### config.mk
export PLATFORM = asap7
export DESIGN_NAME = uart_fifo_ctrl_flat
export DESIGN_NICKNAME = d
export VERILOG_FILES = /design/src/rtl/uart_fifo_pkg.sv /design/src/rtl/uart_fifo_ctrl_if.sv /design/src/rtl/uart_fifo_ram.sv /design/src/rtl/uart_fifo_ctrl.sv /design/src/flat_wrapper.sv
export SDC_FILE = /design/constraint.sdc
export NUM_CORES = 1
export LEC_CHECK = 0
export BUFFER_PORTS_ARGS = -buffer_cell BUFx2_ASAP7_75t_R
export CORE_MARGIN = 2.5
export CORE_UTILIZATION = 35
export CORNER = BC
export CTS_CLUSTER_SIZE = 16
export DETAILED_ROUTE_END_ITERATION = 10
export SETUP_SLACK_MARGIN = 40.0
export SYNTH_ARGS = -nofsm -noshare
export SYNTH_HDL_FRONTEND = slang
export SYNTH_SLANG_ARGS = --single-unit
### constraint.sdc
# times in ps, capacitances in fF
create_clock -name i_clk -period 680 [get_ports i_clk]
set_clock_uncertainty 20 [all_clocks]
set_input_delay 136 -clock i_clk [delete_from_list [all_inputs] [get_ports i_clk]]
set_output_delay 136 -clock i_clk [all_outputs]
set_load 2 [all_outputs]
### src/rtl/uart_fifo_pkg.sv
// ---------------------------------------------------------------------------
// uart_fifo_pkg
//   Shared constants and width helpers for the UART FIFO controller slice.
//   Contents:
//     DEF_WIDTH / DEF_DEPTH  default data width and entry count
//     addr_w(depth)          pointer width for a power-of-two depth
//     lvl_w(depth)           occupancy width (one extra bit so DEPTH fits)
// ---------------------------------------------------------------------------
package uart_fifo_pkg;

    localparam int DEF_WIDTH = 8;
    localparam int DEF_DEPTH = 16;

    // Pointer width. DEPTH is a power of two, so pointers wrap naturally
    // from DEPTH-1 back to 0 without any compare logic.
    function automatic int addr_w(input int depth);
        return $clog2(depth);
    endfunction

    // Occupancy needs to represent 0..DEPTH inclusive.
    function automatic int lvl_w(input int depth);
        return $clog2(depth) + 1;
    endfunction

endpackage : uart_fifo_pkg

### src/rtl/uart_fifo_ctrl_if.sv
// ---------------------------------------------------------------------------
// uart_fifo_ctrl_if
//   Bundles the write side, read side, control and status signals of one
//   uart_fifo_ctrl instance.
//   Modports:
//     master  the client (uart_rx/uart_tx side and the consumer)
//     slave   the FIFO itself
//   Signals:
//     i_wr_en, i_wr_data        write request and data
//     i_rd_en                   read request (FWFT: pop of the head word)
//     o_rd_data, o_rd_valid     read data and its qualifier
//     i_flush, i_clr_err        synchronous discard / sticky-error clear
//     o_empty, o_full, o_almostfull, o_almostempty, o_level
//     o_overflow, o_underflow   sticky error flags
//
//   Handshake semantics: a write transfers on a rising edge where i_wr_en=1
//   and o_full=0 (o_full acts as the inverted ready); a read transfers on a
//   rising edge where i_rd_en=1 and o_empty=0. Requests made against the
//   wrong flag are dropped and recorded in the sticky error flags. Neither
//   side is required to hold its request until accepted.
// ---------------------------------------------------------------------------
interface uart_fifo_ctrl_if
    import uart_fifo_pkg::*;
#(
    parameter int WIDTH = DEF_WIDTH,
    parameter int DEPTH = DEF_DEPTH
);
    localparam int LVL_W = lvl_w(DEPTH);

    logic             i_wr_en;
    logic [WIDTH-1:0] i_wr_data;
    logic             i_rd_en;
    logic [WIDTH-1:0] o_rd_data;
    logic             o_rd_valid;
    logic             i_flush;
    logic             i_clr_err;
    logic             o_empty;
    logic             o_full;
    logic             o_almostfull;
    logic             o_almostempty;
    logic [LVL_W-1:0] o_level;
    logic             o_overflow;
    logic             o_underflow;

    modport master (
        output i_wr_en, i_wr_data, i_rd_en, i_flush, i_clr_err,
        input  o_rd_data, o_rd_valid, o_empty, o_full, o_almostfull,
               o_almostempty, o_level, o_overflow, o_underflow
    );

    modport slave (
        input  i_wr_en, i_wr_data, i_rd_en, i_flush, i_clr_err,
        output o_rd_data, o_rd_valid, o_empty, o_full, o_almostfull,
               o_almostempty, o_level, o_overflow, o_underflow
    );

endinterface : uart_fifo_ctrl_if

### src/rtl/uart_fifo_ram.sv
// ---------------------------------------------------------------------------
// uart_fifo_ram
//   Simple dual-port storage array: synchronous write, asynchronous read.
//   The array is intentionally not reset; occupancy tracking in the owner
//   guarantees no unwritten location is ever presented as valid.
//   Ports:
//     i_clk      write clock, rising edge
//     i_wr_en    write strobe
//     i_wr_addr  write address
//     i_wr_data  write data
//     i_rd_addr  read address
//     o_rd_data  read data (combinational from the array)
// ---------------------------------------------------------------------------
module uart_fifo_ram
    import uart_fifo_pkg::*;
#(
    parameter int WIDTH  = DEF_WIDTH,
    parameter int DEPTH  = DEF_DEPTH,
    parameter int ADDR_W = addr_w(DEPTH)
) (
    input  logic              i_clk,
    input  logic              i_wr_en,
    input  logic [ADDR_W-1:0] i_wr_addr,
    input  logic [WIDTH-1:0]  i_wr_data,
    input  logic [ADDR_W-1:0] i_rd_addr,
    output logic [WIDTH-1:0]  o_rd_data
);

    logic [WIDTH-1:0] mem [DEPTH];

    always_ff @(posedge i_clk) begin
        if (i_wr_en) begin
            mem[i_wr_addr] <= i_wr_data;
        end
    end

    assign o_rd_data = mem[i_rd_addr];

endmodule : uart_fifo_ram

### src/rtl/uart_fifo_ctrl.sv
// ---------------------------------------------------------------------------
// uart_fifo_ctrl
//   Parametrised synchronous FIFO for the UART TX/RX datapaths, one instance
//   per direction. Owns the read/write pointers, the single occupancy
//   counter, the sticky error flags and the read-mode muxing; storage lives
//   in uart_fifo_ram.
//   Parameters:
//     WIDTH      data word width
//     DEPTH      entries, power of two >= 2
//     AFULL_TH   o_almostfull when level >= AFULL_TH
//     AEMPTY_TH  o_almostempty when level <= AEMPTY_TH
//     FWFT       0: registered read, data one cycle after an accepted read
//                1: head word presented continuously, i_rd_en pops it
//   Ports:
//     i_clk      clock, rising edge
//     i_rst_n    asynchronous active-low reset
//     bus        uart_fifo_ctrl_if slave modport (data, control, status)
// ---------------------------------------------------------------------------
module uart_fifo_ctrl
    import uart_fifo_pkg::*;
#(
    parameter int WIDTH     = DEF_WIDTH,
    parameter int DEPTH     = DEF_DEPTH,
    parameter int AFULL_TH  = 12,
    parameter int AEMPTY_TH = 2,
    parameter int FWFT      = 0
) (
    input  logic            i_clk,
    input  logic            i_rst_n,
    uart_fifo_ctrl_if.slave bus
);

    localparam int ADDR_W = addr_w(DEPTH);
    localparam int LVL_W  = lvl_w(DEPTH);

    localparam logic [LVL_W-1:0] LVL_DEPTH  = LVL_W'(DEPTH);
    localparam logic [LVL_W-1:0] LVL_AFULL  = LVL_W'(AFULL_TH);
    localparam logic [LVL_W-1:0] LVL_AEMPTY = LVL_W'(AEMPTY_TH);
    localparam logic [LVL_W-1:0] LVL_ONE    = LVL_W'(1);
    localparam logic [ADDR_W-1:0] PTR_ONE   = ADDR_W'(1);

    logic [ADDR_W-1:0] wr_ptr;
    logic [ADDR_W-1:0] rd_ptr;
    logic [LVL_W-1:0]  level;
    logic              empty;
    logic              full;
    logic              wr_acc;
    logic              rd_acc;
    logic              overflow_q;
    logic              underflow_q;
    logic [WIDTH-1:0]  ram_rdata;

    assign empty = (level == '0);
    assign full  = (level == LVL_DEPTH);

    // Acceptance uses the pre-edge flags. When full, a concurrent read
    // still goes through while the write is dropped; when empty, the write
    // goes through and the read is dropped. A flush overrides both.
    assign wr_acc = bus.i_wr_en && !full  && !bus.i_flush;
    assign rd_acc = bus.i_rd_en && !empty && !bus.i_flush;

    // -----------------------------------------------------------------------
    // Pointers
    // -----------------------------------------------------------------------
    always_ff @(posedge i_clk or negedge i_rst_n) begin
        if (!i_rst_n) begin
            wr_ptr <= '0;
            rd_ptr <= '0;
        end else if (bus.i_flush) begin
            wr_ptr <= '0;
            rd_ptr <= '0;
        end else begin
            if (wr_acc) begin
                wr_ptr <= wr_ptr + PTR_ONE;
            end
            if (rd_acc) begin
                rd_ptr <= rd_ptr + PTR_ONE;
            end
        end
    end

    // -----------------------------------------------------------------------
    // Occupancy: the only place level is written.
    // -----------------------------------------------------------------------
    always_ff @(posedge i_clk or negedge i_rst_n) begin
        if (!i_rst_n) begin
            level <= '0;
        end else if (bus.i_flush) begin
            level <= '0;
        end else begin
            case ({wr_acc, rd_acc})
                2'b10:   level <= level + LVL_ONE;
                2'b01:   level <= level - LVL_ONE;
                default: level <= level;
            endcase
        end
    end

    // -----------------------------------------------------------------------
    // Sticky error flags. A fresh violation wins over a same-cycle clear so
    // that no event is lost. Requests during a flush are ignored and do not
    // count as violations.
    // -----------------------------------------------------------------------
    always_ff @(posedge i_clk or negedge i_rst_n) begin
        if (!i_rst_n) begin
            overflow_q  <= 1'b0;
            underflow_q <= 1'b0;
        end else begin
            if (!bus.i_flush && bus.i_wr_en && full) begin
                overflow_q <= 1'b1;
            end else if (bus.i_clr_err) begin
                overflow_q <= 1'b0;
            end

            if (!bus.i_flush && bus.i_rd_en && empty) begin
                underflow_q <= 1'b1;
            end else if (bus.i_clr_err) begin
                underflow_q <= 1'b0;
            end
        end
    end

    // -----------------------------------------------------------------------
    // Storage
    // -----------------------------------------------------------------------
    uart_fifo_ram #(
        .WIDTH  (WIDTH),
        .DEPTH  (DEPTH),
        .ADDR_W (ADDR_W)
    ) u_ram (
        .i_clk     (i_clk),
        .i_wr_en   (wr_acc),
        .i_wr_addr (wr_ptr),
        .i_wr_data (bus.i_wr_data),
        .i_rd_addr (rd_ptr),
        .o_rd_data (ram_rdata)
    );

    // -----------------------------------------------------------------------
    // Read-mode muxing
    // -----------------------------------------------------------------------
    if (FWFT != 0) begin : g_fwft
        // Head word straight from the array. While empty the data is forced
        // to zero so the unreset array never leaks onto the output, which
        // also gives the all-zero read data expected out of reset.
        assign bus.o_rd_valid = !empty;
        assign bus.o_rd_data  = empty ? '0 : ram_rdata;
    end else begin : g_registered
        logic [WIDTH-1:0] rd_data_q;
        logic             rd_valid_q;

        // Valid is a one-cycle pulse per accepted read; data holds its last
        // value between reads. A flush forces rd_acc low, which clears valid.
        always_ff @(posedge i_clk or negedge i_rst_n) begin
            if (!i_rst_n) begin
                rd_data_q  <= '0;
                rd_valid_q <= 1'b0;
            end else begin
                rd_valid_q <= rd_acc;
                if (rd_acc) begin
                    rd_data_q <= ram_rdata;
                end
            end
        end

        assign bus.o_rd_valid = rd_valid_q;
        assign bus.o_rd_data  = rd_data_q;
    end

    // -----------------------------------------------------------------------
    // Status: combinational from level, no added latency.
    // -----------------------------------------------------------------------
    assign bus.o_empty       = empty;
    assign bus.o_full        = full;
    assign bus.o_almostfull  = (level >= LVL_AFULL);
    assign bus.o_almostempty = (level <= LVL_AEMPTY);
    assign bus.o_level       = level;
    assign bus.o_overflow    = overflow_q;
    assign bus.o_underflow   = underflow_q;

endmodule : uart_fifo_ctrl
### src/flat_wrapper.sv
// flat-port wrapper written by rule: the top's interface ports become plain ports
module uart_fifo_ctrl_flat import uart_fifo_pkg::*;
#(
    parameter int WIDTH     = DEF_WIDTH,
    parameter int DEPTH     = DEF_DEPTH,
    parameter int AFULL_TH  = 12,
    parameter int AEMPTY_TH = 2,
    parameter int FWFT      = 0
)
  (i_clk, i_rst_n, bus_i_wr_en, bus_i_wr_data, bus_i_rd_en, bus_i_flush, bus_i_clr_err, bus_o_rd_data, bus_o_rd_valid, bus_o_empty, bus_o_full, bus_o_almostfull, bus_o_almostempty, bus_o_level, bus_o_overflow, bus_o_underflow);
  uart_fifo_ctrl_if #(.WIDTH(WIDTH), .DEPTH(DEPTH)) bus_i ();
  input  logic i_clk;
  input  logic i_rst_n;
  input wire logic [$bits(bus_i.i_wr_en)-1:0] bus_i_wr_en;
  input wire logic [$bits(bus_i.i_wr_data)-1:0] bus_i_wr_data;
  input wire logic [$bits(bus_i.i_rd_en)-1:0] bus_i_rd_en;
  input wire logic [$bits(bus_i.i_flush)-1:0] bus_i_flush;
  input wire logic [$bits(bus_i.i_clr_err)-1:0] bus_i_clr_err;
  output wire logic [$bits(bus_i.o_rd_data)-1:0] bus_o_rd_data;
  output wire logic [$bits(bus_i.o_rd_valid)-1:0] bus_o_rd_valid;
  output wire logic [$bits(bus_i.o_empty)-1:0] bus_o_empty;
  output wire logic [$bits(bus_i.o_full)-1:0] bus_o_full;
  output wire logic [$bits(bus_i.o_almostfull)-1:0] bus_o_almostfull;
  output wire logic [$bits(bus_i.o_almostempty)-1:0] bus_o_almostempty;
  output wire logic [$bits(bus_i.o_level)-1:0] bus_o_level;
  output wire logic [$bits(bus_i.o_overflow)-1:0] bus_o_overflow;
  output wire logic [$bits(bus_i.o_underflow)-1:0] bus_o_underflow;
  assign bus_i.i_wr_en = bus_i_wr_en;
  assign bus_i.i_wr_data = bus_i_wr_data;
  assign bus_i.i_rd_en = bus_i_rd_en;
  assign bus_i.i_flush = bus_i_flush;
  assign bus_i.i_clr_err = bus_i_clr_err;
  assign bus_o_rd_data = bus_i.o_rd_data;
  assign bus_o_rd_valid = bus_i.o_rd_valid;
  assign bus_o_empty = bus_i.o_empty;
  assign bus_o_full = bus_i.o_full;
  assign bus_o_almostfull = bus_i.o_almostfull;
  assign bus_o_almostempty = bus_i.o_almostempty;
  assign bus_o_level = bus_i.o_level;
  assign bus_o_overflow = bus_i.o_overflow;
  assign bus_o_underflow = bus_i.o_underflow;
  uart_fifo_ctrl #(.WIDTH(WIDTH), .DEPTH(DEPTH), .AFULL_TH(AFULL_TH), .AEMPTY_TH(AEMPTY_TH), .FWFT(FWFT)) u_core (.i_clk(i_clk), .i_rst_n(i_rst_n), .bus(bus_i));
endmodule
# After elaboration in Yosys (flattened, before gate mapping)
# Memory sizes are Yosys's and may differ from the RTL's. A register that Yosys moved wholly into a read port is not among the register bits.
# Index checks and enable logic that the tools add are counted.
# totals
inputBits	14
ff_bits	16
wordCells	45
mem_bits_rw	128
memories	1
# mem_list
name	depth	width	read_ports	rd_clocked_by_memory_dff	write_ports	line	rtl
u_core.u_ram.mem	16	8	1	1	1	uart_fifo_ram.sv:29	logic [WIDTH-1:0] mem [DEPTH];
# op_classes
n_eq_ne	3
magnitude_cmp	2
add_sub_neg	4
muxes	11
reduce_logical	18
# ops
operator	n
two-way mux 4 bit	4
one-hot mux 5 bit (2 select lines)	1
adder 4 x 1 -> 4 bit (second input constant)	2
logical AND 1 bit	8
nonzero test 2 bit	4
adder 5 x 1 -> 5 bit (second input constant)	1
== test 5 bit (second input constant)	1
greater-or-equal comparator 5 x 4 -> 1 bit (second input constant)	1
<= comparator 5 x 2 -> 1 bit (second input constant)	1
logical NOT 5 bit	1
two-way mux 1 bit	5
two-way mux 5 bit	1
subtractor 5 x 1 -> 5 bit (second input constant)	1
logical NOT 1 bit	4
nonzero test 3 bit	1
== test 2 x 1 -> 1 bit (second input constant)	1
== test 2 bit (second input constant)	1

# Logic depth before layout (Yosys ltp)
# Gate-level depths: netlist (run 1).
# logic_depth
word_depth	7
mapped_depth	11
ltp_nobuf	9

# By module
# Synthesis (run 1) repeated with hierarchy kept, for this count alone.
# unflattened
cells_unflattened	838
hier_area_um2	110.502
# modules_own_cells
mod	cells_each	area_per_inst_um2	seq_area_each_um2	n_inst
uart_fifo_ram	694	90.250	37.325	1
uart_fifo_ctrl	144	20.252	9.098	1

# Worst setup path after synthesis (run 1)
# No wires, ideal clock.
# synth_timing
path_kind	input to register
start	input port bus_i_flush
end	register u_core.level[3] (netlist: u_core.bus.o_level[3])
cell_stages	9
path_slack_ps	303.8
arrival_ps	341.4
setup_ps	14.7
path_cell_list	BUFx2 > OR3x2 > OR2x2 > FAx1 > FAx1 > INVx1 > AND2x2 > AO22x1 > AO21x1
# synth_via
elab_chain_cells	5
elab_cells_between_ends	8
cone_classes	2 x eq/ne; 2 x mux; 4 x reduce/logical
# synth_rtl
element	line	rtl
start: declaration	flat_wrapper.sv:17	input wire logic [$bits(bus_i.i_flush)-1:0] bus_i_flush;
logical NOT 1 bit	uart_fifo_ctrl.sv:59, uart_fifo_ctrl.sv:60	
logical AND 1 bit (on tied branches)	uart_fifo_ctrl.sv:60, uart_fifo_ctrl.sv:59	
== test 2 x 1 -> 1 bit or == test 2 bit (tied branches)	uart_fifo_ctrl.sv:91	case ({wr_acc, rd_acc})
one-hot mux 5 bit (2 select lines)	uart_fifo_ctrl.sv:91	
two-way mux 5 bit	uart_fifo_ctrl.sv:88	end else if (bus.i_flush) begin
end signal: assignment	uart_fifo_ctrl.sv:92	2'b10: level <= level + LVL_ONE;
end signal: assignment	uart_fifo_ctrl.sv:93	2'b01: level <= level - LVL_ONE;
end signal: assignment	uart_fifo_ctrl.sv:94	default: level <= level;
end: declaration	uart_fifo_ctrl.sv:44	logic [LVL_W-1:0] level;
# Parallel ways exist; a longest one is shown, timed or not.
# A chain may end at the register's enable or synchronous reset.

# Final worst setup path (run 1)
# layout_timing
start	register u_core.level[3] (netlist: u_core.bus.o_level[3])
end	output port bus_o_full
# layout_via
elab_chain_cells	1
# layout_rtl
element	line	rtl
== test 5 bit	uart_fifo_ctrl.sv:54	assign full = (level == LVL_DEPTH);
end: declaration	flat_wrapper.sv:22	output wire logic [$bits(bus_i.o_full)-1:0] bus_o_full;
# No other way between the ends.

==> flow_summary.yaml, run 1 <==
synthesis:
  synthArstFlopShare: 0.1579
  ys.flop_type: "DFFHQNx1"
  yosysSeqAreaShare: 0.4371
  synthDistinctLibCells: 38
  syn-cell-area_um2: 106.2
  synth_compound_area_frac: 0.2566
  synth_comb_area_leader: "compound AO/OA/AOI/OAI gates"
  synth_warnings: 1
  syn_inst: 778
  ys_seq_elements: 152
  synth_fa_ha_area_frac: 0.003844
  synthXorXnorAreaFrac: 0.001510
  post_synth.cell_area_avg_um2: 0.1365
  synthSimpleGateAreaFrac: 0.2280
die:
  rows: 63
  die_w_um: 22.42
  core_area_um2: 294.9
  pin_count: 34
  fp.dieH_um: 22.42
  die-area_um2: 502.6
  start_util: 0.3602
route:
  dr_wl_m3_um: 1048
  drt-m2-wl_um: 979
  routed_via_density: 7.295
  route.m4.wl_um: 139
  top_layer: "M5"
  drtIter0Drc: 143
  detail-route-antenna-nets: 0
  wl_per_cell_um: 2.383
  drt_first_pass_iters: 4
  drc: 0
  routed_wirelength_um: 2204
  vias: 6748
min_path:
  min_from: "u_core.u_ram.mem[7][4]"
  hold_class: "reg2reg"
  min_path_cells: 1
  min_to: "u_core.u_ram.mem[7][4]"
worst_setup_path:
  reg2reg_to: "u_core.bus.o_rd_data[7]"
  cp.required_ps: 524
  crit_fanout: 8
  start_kind: "flip-flop"
  end_kind: "output pin"
  reg2regPathDepth: 7
  cp_data_arrival_time_ps: 228
  rr_startpoint: "u_core.rd_ptr[0]"
  path_class: "reg2out"
  regToRegSetupSlack_ps: 317
global_route:
  grt_pass1_wl_um: 3431
  grt_util_all_layers: 0.05361
  grt_pass1_vias: 6129
  grt_max_degree: 69
  grt_remaining_overflow: 0
clock_network:
  h-tree-depth: 4
  clockBufferDepth: 2
  cts_tree: "built"
  ctsResizeCount: 0
  ctsRootBufferMaster: "BUFx4"
  holdBufCountCts: 0
  clock_latency_ps: 64
  cts_setup_buffers: 0
  cts_inserted_buffers: 17
  clk_pin_slew_ps: 12
  clock_sinks: 152
cells_and_area:
  final_nets: 803
  regArea_um2: 46.42
  num_antenna_cells: 0
  mostFrequentLayoutCells: "DFFHQNx1, AO21x1, NOR2x1"
  fin_area_um2: 113.1
  multi_input_area_um2: 52.04
  drive_above_1_share: 0.3116
  synthToLayoutAreaGrowth_pct: 6.493
  fill_cells: 1422
  fin_util: 0.3836
  layout_commonest_cell: "DFFHQNx1"
pwr:
  pwr-share-clk: 0.307
  power_frac_seq: 0.411
  power_switching_mw: 0.3419
  powerDensity_nw_per_um2: 9944
  intPower_mw: 0.7826
  leakagePower_nw: 69.19
  combPwrFrac: 0.282
  peakVddDrop_uv: 2581
  p_sw_frac: 0.3040
timing:
  final.min_clock_period_ps: 384.2
  fin_ws_ps: 295.8
  rsz0062_at_grt: "no"
  slew-limit-headroom: 0.4909
  finalSetupViolations: 0
  setup_tns_ps: 0
  worstMarginPinSlew_ps: 162.9
  finalHoldViolCount: 0
  fmax_mhz: 2603
  fin_crit_sh: 0.5650
  slew_violations: 0
placed_design:
  pre_cts_slack_ps: 257.8
  port_buffers: 33
  place_area_um2: 107.6
  place_congestion: 0.5311
  dp_hpwl_um: 1440
run:
  drv_cap: 0
outcome:
  status: "finished clean"
==> power by group through the flow <==
stage               Sequential (mW)  Clock (mW)  Combinational, mW
floorplan                     0.462           0              0.289
global placement              0.472           0              0.320
detailed placement            0.472           0              0.321
CTS                           0.462       0.349              0.321
global route                  0.466       0.359              0.337
finish                        0.462       0.345              0.317
==> state kept, by name, indices dropped and copies added, names as in the netlist <==
register,cells
u_core.bus.o_overflow,1
u_core.u_ram.mem,128
u_core.rd_ptr,4
u_core.bus.o_rd_valid,1
u_core.bus.o_rd_data,8
u_core.wr_ptr,4
u_core.bus.o_level,5
u_core.bus.o_underflow,1
==> cell families after synthesis <==
| family | after synthesis |
|---|---|
| flops | 152 |
| xor+xnor | 1 |
| buf+inv | 108 |
| other cells | 1 |
| simple gates | 256 |
| fa+ha+maj | 2 |
| compound gates | 258 |
==> stage by stage <==
step	power [mW]	std cells	hold WS [ps]
floorplan	0.7506	801	14.01
global placement	0.7919	894	14.69
detailed placement	0.7926	894	15.11
CTS	1.132	925	15.38
global route	1.161	925	16.48
finish	1.125	925	15.23
==> final cells by class <==
type                       count  area share
multi-input combinational    517      0.4601
clock buffer                  23     0.04254
tie                           24    0.009282
inverter                      40     0.01624
sequential                   152      0.4105
tap                          126     0.03249
timing repair buffer          35     0.02282
clock inverter                 8    0.006059
==> synthesized netlist by cell type, types with 2 or more instances <==
master | instances | area [µm²]
INVx2 | 2 | 0.1166
NOR3x1 | 2 | 0.3208
OAI21x1 | 11 | 1.283
OR3x1 | 4 | 0.3499
OR2x2 | 6 | 0.5249
INVx3 | 2 | 0.1458
AND3x1 | 7 | 0.6124
AO21x1 | 110 | 9.623
AO32x1 | 3 | 0.3499
BUFx6f | 10 | 1.458
DFFHQNx1 | 128 | 37.32
AND2x2 | 67 | 5.861
OA222x2 | 7 | 1.225
FAx1 | 2 | 0.4082
INVx1 | 36 | 1.575
NAND2x1 | 48 | 4.199
DFFASRHQNx1 | 24 | 9.098
AND5x2 | 6 | 1.750
NOR2x1 | 93 | 8.136
OA21x2 | 36 | 3.674
AO221x1 | 29 | 4.228
BUFx2 | 46 | 3.353
AOI211x1 | 3 | 0.5249
AND4x1 | 9 | 0.9185
AO22x1 | 3 | 0.3937
OA211x2 | 5 | 0.5832
AO21x2 | 48 | 4.899
OR4x1 | 10 | 1.021
BUFx3 | 12 | 1.050
==> critical path, cell delays in order (launching register included) <==
cell and delay (ps):
DFFASRHQNx1 58, AND4x1 48, NAND2x2 20, INVx3 15, BUFx2 18
==> layer usage <==
layer	vias up	global-route usage
M1	2658	-
M2	3758	0.1316
M3	304	0.1037
M4	28	0.01316
M5	0	0.01120
M6	0	0
M7	-	0
==> worst max path at each step <==
stage	depth (start not counted)	to	from
2_1_floorplan	9	u_core.bus.o_level[3]	bus_i_flush
6_report	4	bus_o_full	u_core.bus.o_level[3]
4_1_cts	4	bus_o_full	u_core.bus.o_level[2]
3_5_place_dp	9	u_core.bus.o_level[3]	bus_i_flush
5_1_grt	4	bus_o_full	u_core.bus.o_level[2]
3_3_place_gp	9	u_core.bus.o_level[3]	bus_i_flush
Note: power is estimated with default switching activity, not from simulation.
==> run 2: changes to the inputs <==
==> constraint.sdc (replaced) <==
# times in ps, capacitances in fF
create_clock -name i_clk -period 340 [get_ports i_clk]
set_clock_uncertainty 20 [all_clocks]
set_input_delay 68 -clock i_clk [delete_from_list [all_inputs] [get_ports i_clk]]
set_output_delay 68 -clock i_clk [all_outputs]
set_load 2 [all_outputs]
==> run 2 against run 1 <==
  * Global-route usage is 0.16 points higher
  * Combinational power increased by 120%
  * Final cell count grew 3.1%
  * Clock power is 92% higher
  * Count of clock-buffer cells in the layout shrank 2
  * Wire length is 5.8% higher
  * Design area grew 2.3%
  * Die area unchanged
  * Non-clock buffer count is 28 higher
  * Flip-flop and latch count stayed put
  * First-iteration DRC count increased by 24%
==> flow_summary.yaml, run 2 (synthesis results as in run 1) <==
clock_network:
  clockBufferDepth: 2
  clk_pin_slew_ps: 12
  ctsRootBufferMaster: "BUFx4"
  h-tree-depth: 4
  ctsResizeCount: 0
  clock_sinks: 152
  cts_inserted_buffers: 17
  cts_tree: "built"
  clock_latency_ps: 64
timing:
  fmax_mhz: 3451
  rsz0062_at_grt: "no"
  slew_violations: 0
  slew-limit-headroom: 0.6390
  setup_tns_ps: 0
  worstMarginPinSlew_ps: 115.5
  fin_crit_sh: 0.8523
  finalHoldViolCount: 0
  final.min_clock_period_ps: 289.8
  finalSetupViolations: 0
cells_and_area:
  synthToLayoutAreaGrowth_pct: 8.978
  layout_commonest_cell: "DFFHQNx1"
  num_antenna_cells: 0
  final_nets: 831
  fill_cells: 1421
  regMostFlops: "u_core.u_ram.mem"
  mostFrequentLayoutCells: "DFFHQNx1, AO21x1, NOR2x1"
  fin_area_um2: 115.7
  fin_util: 0.3925
  largest_reg_flops: 128
  stdcell_count: 954
  drive_above_1_share: 0.3394
  regArea_um2: 46.42
  multi_input_area_um2: 52.21
global_route:
  grt_pass1_wl_um: 3499
  grt_util_all_layers: 0.05522
  grt_max_degree: 68
  grt_remaining_overflow: 0
  grt_pass1_vias: 6142
route:
  drt-m2-wl_um: 1015
  routed_wirelength_um: 2332
  wl_per_cell_um: 2.444
  detail-route-antenna-nets: 0
  vias: 7038
  drtIter0Drc: 177
  drc: 0
  routed_via_density: 7.377
  drt_first_pass_iters: 4
  dr_wl_m3_um: 1108
  route.m4.wl_um: 172
worst_setup_path:
  cpMaxStageDelayCell: "DFFASRHQNx1"
  cp_top_family: "buffers and inverters"
  cp_num_cells: 5
  cp.required_ps: 252
  crit_buf_inv: 3
  end_kind: "output pin"
  crit_fanout: 8
  crit_chain: "AND4x1 > BUFx3 > NAND2x2 > INVx3 > BUFx2"
  start_kind: "flip-flop"
  cp_data_arrival_time_ps: 202
  path_class: "reg2out"
  reg2regPathDepth: 10
  cp_slowest_stage_delay_ps: 47
die:
  core_area_um2: 294.9
  die_w_um: 22.42
  start_util: 0.3602
  fp.dieH_um: 22.42
  die-area_um2: 502.6
  pin_count: 34
  rows: 63
pwr:
  pwr-share-clk: 0.291
  combPwrFrac: 0.307
  power_switching_mw: 0.7188
  total_power_mw: 2.272
  p_sw_frac: 0.3163
  leakagePower_nw: 71.82
  power_frac_seq: 0.402
  powerDensity_nw_per_um2: 19630
  intPower_mw: 1.553
  peakVddDrop_uv: 4537
outcome:
  status: "finished clean"
placed_design:
  place_area_um2: 109.3
  dp.cells: 910
  port_buffers: 33
  dp_hpwl_um: 1471
  place_congestion: 0.5368
min_path:
  hold_class: "in2reg"
  min_path_cells: 2
run:
  drv_cap: 0
run 2: cell types whose count changed in the layout (fill, tap and decap cells not counted):
cell,before,now
INVx2,2,4
CKINVDCx5p33,0,1
AND5x1,1,0
INVx1,36,34
AND5x2,6,7
BUFx12,4,1
BUFx6f,0,1
INVx6,1,3
INVx3,7,6
INVx5,2,3
BUFx2,34,37
BUFx3,2,27
run 2: layer usage:
metal | share of wire | global-route usage
M7 | 0 | 0
M6 | 0 | 0
M5 | 0.015 | 0.01152
M4 | 0.074 | 0.01653
M3 | 0.48 | 0.1069
M2 | 0.44 | 0.1328
run 2: path summary, 6_finish.rpt:
path,from,end,slack (ps)
worst max-delay path,u_core.bus.o_level[2],bus_o_full,50
worst max register to register,u_core.bus.o_level[2],u_core.bus.o_level[3],55
worst min register to register,u_core.u_ram.mem[7][3],u_core.u_ram.mem[7][3],15
max in group asynchronous,i_rst_n,u_core.wr_ptr[3],264
worst min-delay path,bus_i_rd_en,u_core.bus.o_underflow,7
min in group asynchronous,i_rst_n,u_core.bus.o_rd_valid,9
run 2: timing repair:
item,CTS,global route
setup endpoints to repair,1,2
setup buffers,8,2
pin swaps,0,1
hold buffers,2,0
endpoints found under the hold margin,3,0
run 2: layout make-up:
| class | instances | share of cell area |
|---|---|---|
| clock buffers | 21 | 0.03616 |
| clock inverters | 11 | 0.01096 |
| inverters | 40 | 0.01612 |
| multi-input cells | 517 | 0.4511 |
| flip-flops and latches | 152 | 0.4011 |
| well taps | 126 | 0.03175 |
| tie cells | 24 | 0.009070 |
| repair buffers | 63 | 0.04371 |
run 2: per-stage QoR:
step,hold slack [ps],setup slack [ps]
2_1_floorplan,14.01,36.93
5_1_grt,3.721,42.50
6_report,7.336,50.21
3_3_place_gp,14.83,40.61
4_1_cts,5.081,44.34
3_5_place_dp,15.02,38.63
run 2: worst reg2reg max path, delay by kind of cell (launching register included):
family | cells | stage delay [ps]
simple gates | 4 | 86
fa+ha+maj | 2 | 56
flops | 1 | 47
buf+inv | 2 | 36
compound gates | 2 | 28
run 2: power by group through the flow:
stage               Clock, mW  Combinational, mW  Sequential, mW
finish                  0.662              0.697           0.913
global route            0.690              0.731           0.919
CTS                     0.668              0.694           0.914
detailed placement          0              0.667           0.942
global placement            0              0.666           0.942
floorplan                   0              0.581           0.924
==> run 3: changes to the inputs <==
--- a/config.mk
+++ b/config.mk
@@ -7,10 +7,11 @@
 export LEC_CHECK = 0
 export BUFFER_PORTS_ARGS = -buffer_cell BUFx2_ASAP7_75t_R
 export CORE_MARGIN = 2.5
-export CORE_UTILIZATION = 35
+export CORE_UTILIZATION = 40
 export CORNER = BC
 export CTS_CLUSTER_SIZE = 16
 export DETAILED_ROUTE_END_ITERATION = 10
+export PLACE_DENSITY = 0.69
 export SETUP_SLACK_MARGIN = 40.0
 export SYNTH_ARGS = -nofsm -noshare
 export SYNTH_HDL_FRONTEND = slang
==> run 3 against run 2 <==
  * Clock power grew 10%
  * Worst hold slack lost 0.47 ps
  * Non-clock buffer count grew 7
  * Highest routed layer unchanged
==> flow_summary.yaml, run 3 (synthesis results as in run 1) <==
clock_network:
  clock_latency_ps: 62
  clk_pin_slew_ps: 13
  clock_sinks: 152
  ctsRootBufferMaster: "BUFx4"
  h-tree-depth: 4
  clockBufferDepth: 2
  cts_inserted_buffers: 17
  ctsResizeCount: 0
  cts_tree: "built"
die:
  pin_count: 34
  start_util: 0.4102
  core_area_um2: 258.9
  die_w_um: 21.29
  rows: 59
  fp.dieH_um: 21.29
  die-area_um2: 453.4
placed_design:
  place_congestion: 0.5378
  port_buffers: 33
  dp_hpwl_um: 1423
worst_setup_path:
  cp_slowest_stage_delay_ps: 50
  cp.required_ps: 370
  reg2reg_to: "u_core.bus.o_level[3]"
  end_kind: "flip-flop"
  cpMostUsedCell: "FAx1"
  cp_data_arrival_time_ps: 320
  rr_startpoint: "u_core.bus.o_level[3]"
  reg2regPathDepth: 10
  start_kind: "flip-flop"
  cp-startpoint: "u_core.bus.o_level[3]"
  regToRegSetupSlack_ps: 49
  crit_chain: "AND4x1 > BUFx3 > NOR3x1 > OR2x2 > FAx1 > FAx1 > INVx1 > AND2x2 > AO22x1 > AO21x1"
  path_class: "reg2reg"
  crit_fanout: 4
  cpMaxStageDelayCell: "DFFASRHQNx1"
  crit_path_end: "u_core.bus.o_level[3]"
cells_and_area:
  synthToLayoutAreaGrowth_pct: 10.09
  regMostFlops: "u_core.u_ram.mem"
  regArea_um2: 46.42
  fill_cells: 1251
  num_antenna_cells: 0
  layout_commonest_cell: "DFFHQNx1"
  multi_input_area_um2: 52.21
  mostFrequentLayoutCells: "DFFHQNx1, AO21x1, NOR2x1"
  largest_reg_flops: 128
  drive_above_1_share: 0.3437
  final_nets: 838
pwr:
  combPwrFrac: 0.298
  total_power_mw: 2.343
  peakVddDrop_uv: 11180
  p_sw_frac: 0.3024
  power_switching_mw: 0.7084
  pwr-share-clk: 0.312
  powerDensity_nw_per_um2: 20040
  intPower_mw: 1.634
  leakagePower_nw: 72.99
  power_frac_seq: 0.390
route:
  vias: 6981
  detail-route-antenna-nets: 0
  wl_per_cell_um: 2.253
  drtIter0Drc: 223
  drt_first_pass_iters: 5
  drc: 0
  routed_via_density: 7.325
  routed_wirelength_um: 2147
global_route:
  grt_remaining_overflow: 0
  grt_max_degree: 56
  grt_pass1_wl_um: 3320
  grt_pass1_vias: 6070
  grt_util_all_layers: 0.05644
timing:
  rsz0062_at_grt: "no"
  worstMarginPinSlew_ps: 110.0
  finalHoldViolCount: 0
  fin_crit_sh: 0.8547
  holdWs_ps: 6.868
  final.min_clock_period_ps: 290.6
  fmax_mhz: 3441
  slew_violations: 0
  finalSetupViolations: 0
  setup_tns_ps: 0
  slew-limit-headroom: 0.6563
min_path:
  hold_class: "in2async"
outcome:
  status: "finished clean"
run:
  drv_cap: 0
[run 3: cell count changes in the layout (fill, tap and decap cells not counted), sizes merged]
cell and delta:
CKINVDC +1, BUF +9, INV -3
[run 3: metrics by stage]
stage          setup WS (ps)    util  cells  cell area [µm²]
5_1_grt                39.76  0.4515    953            116.9
3_3_place_gp           24.08  0.4218    905            109.2
4_1_cts                42.16  0.4489    945            116.2
2_1_floorplan          36.93       -    801            107.5
3_5_place_dp           21.48  0.4218    905            109.2
6_report               49.42  0.4515    953            116.9
[run 3: layout make-up]
cell class | count | area share
flip-flops and latches | 152 | 0.3971
well taps | 118 | 0.02943
repair buffers | 70 | 0.04801
inverters | 40 | 0.01584
clock inverters | 9 | 0.01085
multi-input cells | 517 | 0.4466
tie cells | 24 | 0.008979
clock buffers | 23 | 0.04327
[run 3: worst min path at each step]
stage | startpoint | end | slack [ps] | cells past startpoint
floorplan | u_core.u_ram.mem[7][0] | u_core.u_ram.mem[7][0] | 14 | 1
global placement | u_core.u_ram.mem[7][3] | u_core.u_ram.mem[7][3] | 15 | 1
detailed placement | u_core.u_ram.mem[7][3] | u_core.u_ram.mem[7][3] | 15 | 1
CTS | bus_i_clr_err | u_core.bus.o_overflow | 1 | 3
global route | bus_i_rd_en | u_core.bus.o_underflow | 5 | 2
finish | i_rst_n | u_core.bus.o_rd_valid | 7 | 2
[run 3: layer usage]
metal  GRT usage  routed length (µm)  vias up
M1             -                   -     2729
M2        0.1368                 897     3855
M3        0.1086                1030      355
M4       0.01500                 175       42
M5       0.01415                  44        0
M6             0                   0        0
M7             0                   0        -
[run 3: what timing repair did]
action	CTS	global route
hold buffers	1	1
setup endpoints to repair	2	1
setup buffers	7	7
pin swaps	0	1
hold endpoints to repair	24	2
[run 3: power by group through the flow]
| stage | clock network, mW | registers, mW | logic (mW) |
|---|---|---|---|
| CTS | 0.735 | 0.916 | 0.682 |
| detailed placement | 0 | 0.943 | 0.657 |
| global route | 0.757 | 0.921 | 0.732 |
| finish | 0.730 | 0.915 | 0.698 |
| floorplan | 0 | 0.924 | 0.581 |
| global placement | 0 | 0.943 | 0.655 |
[run 3: worst max-delay path: cells and delay by family, from the launching register on]
family | cells | cell delay (ps)
fa+ha+maj | 2 | 62
simple gates | 4 | 85
buf+inv | 2 | 32
compound gates | 2 | 28
flops | 1 | 50
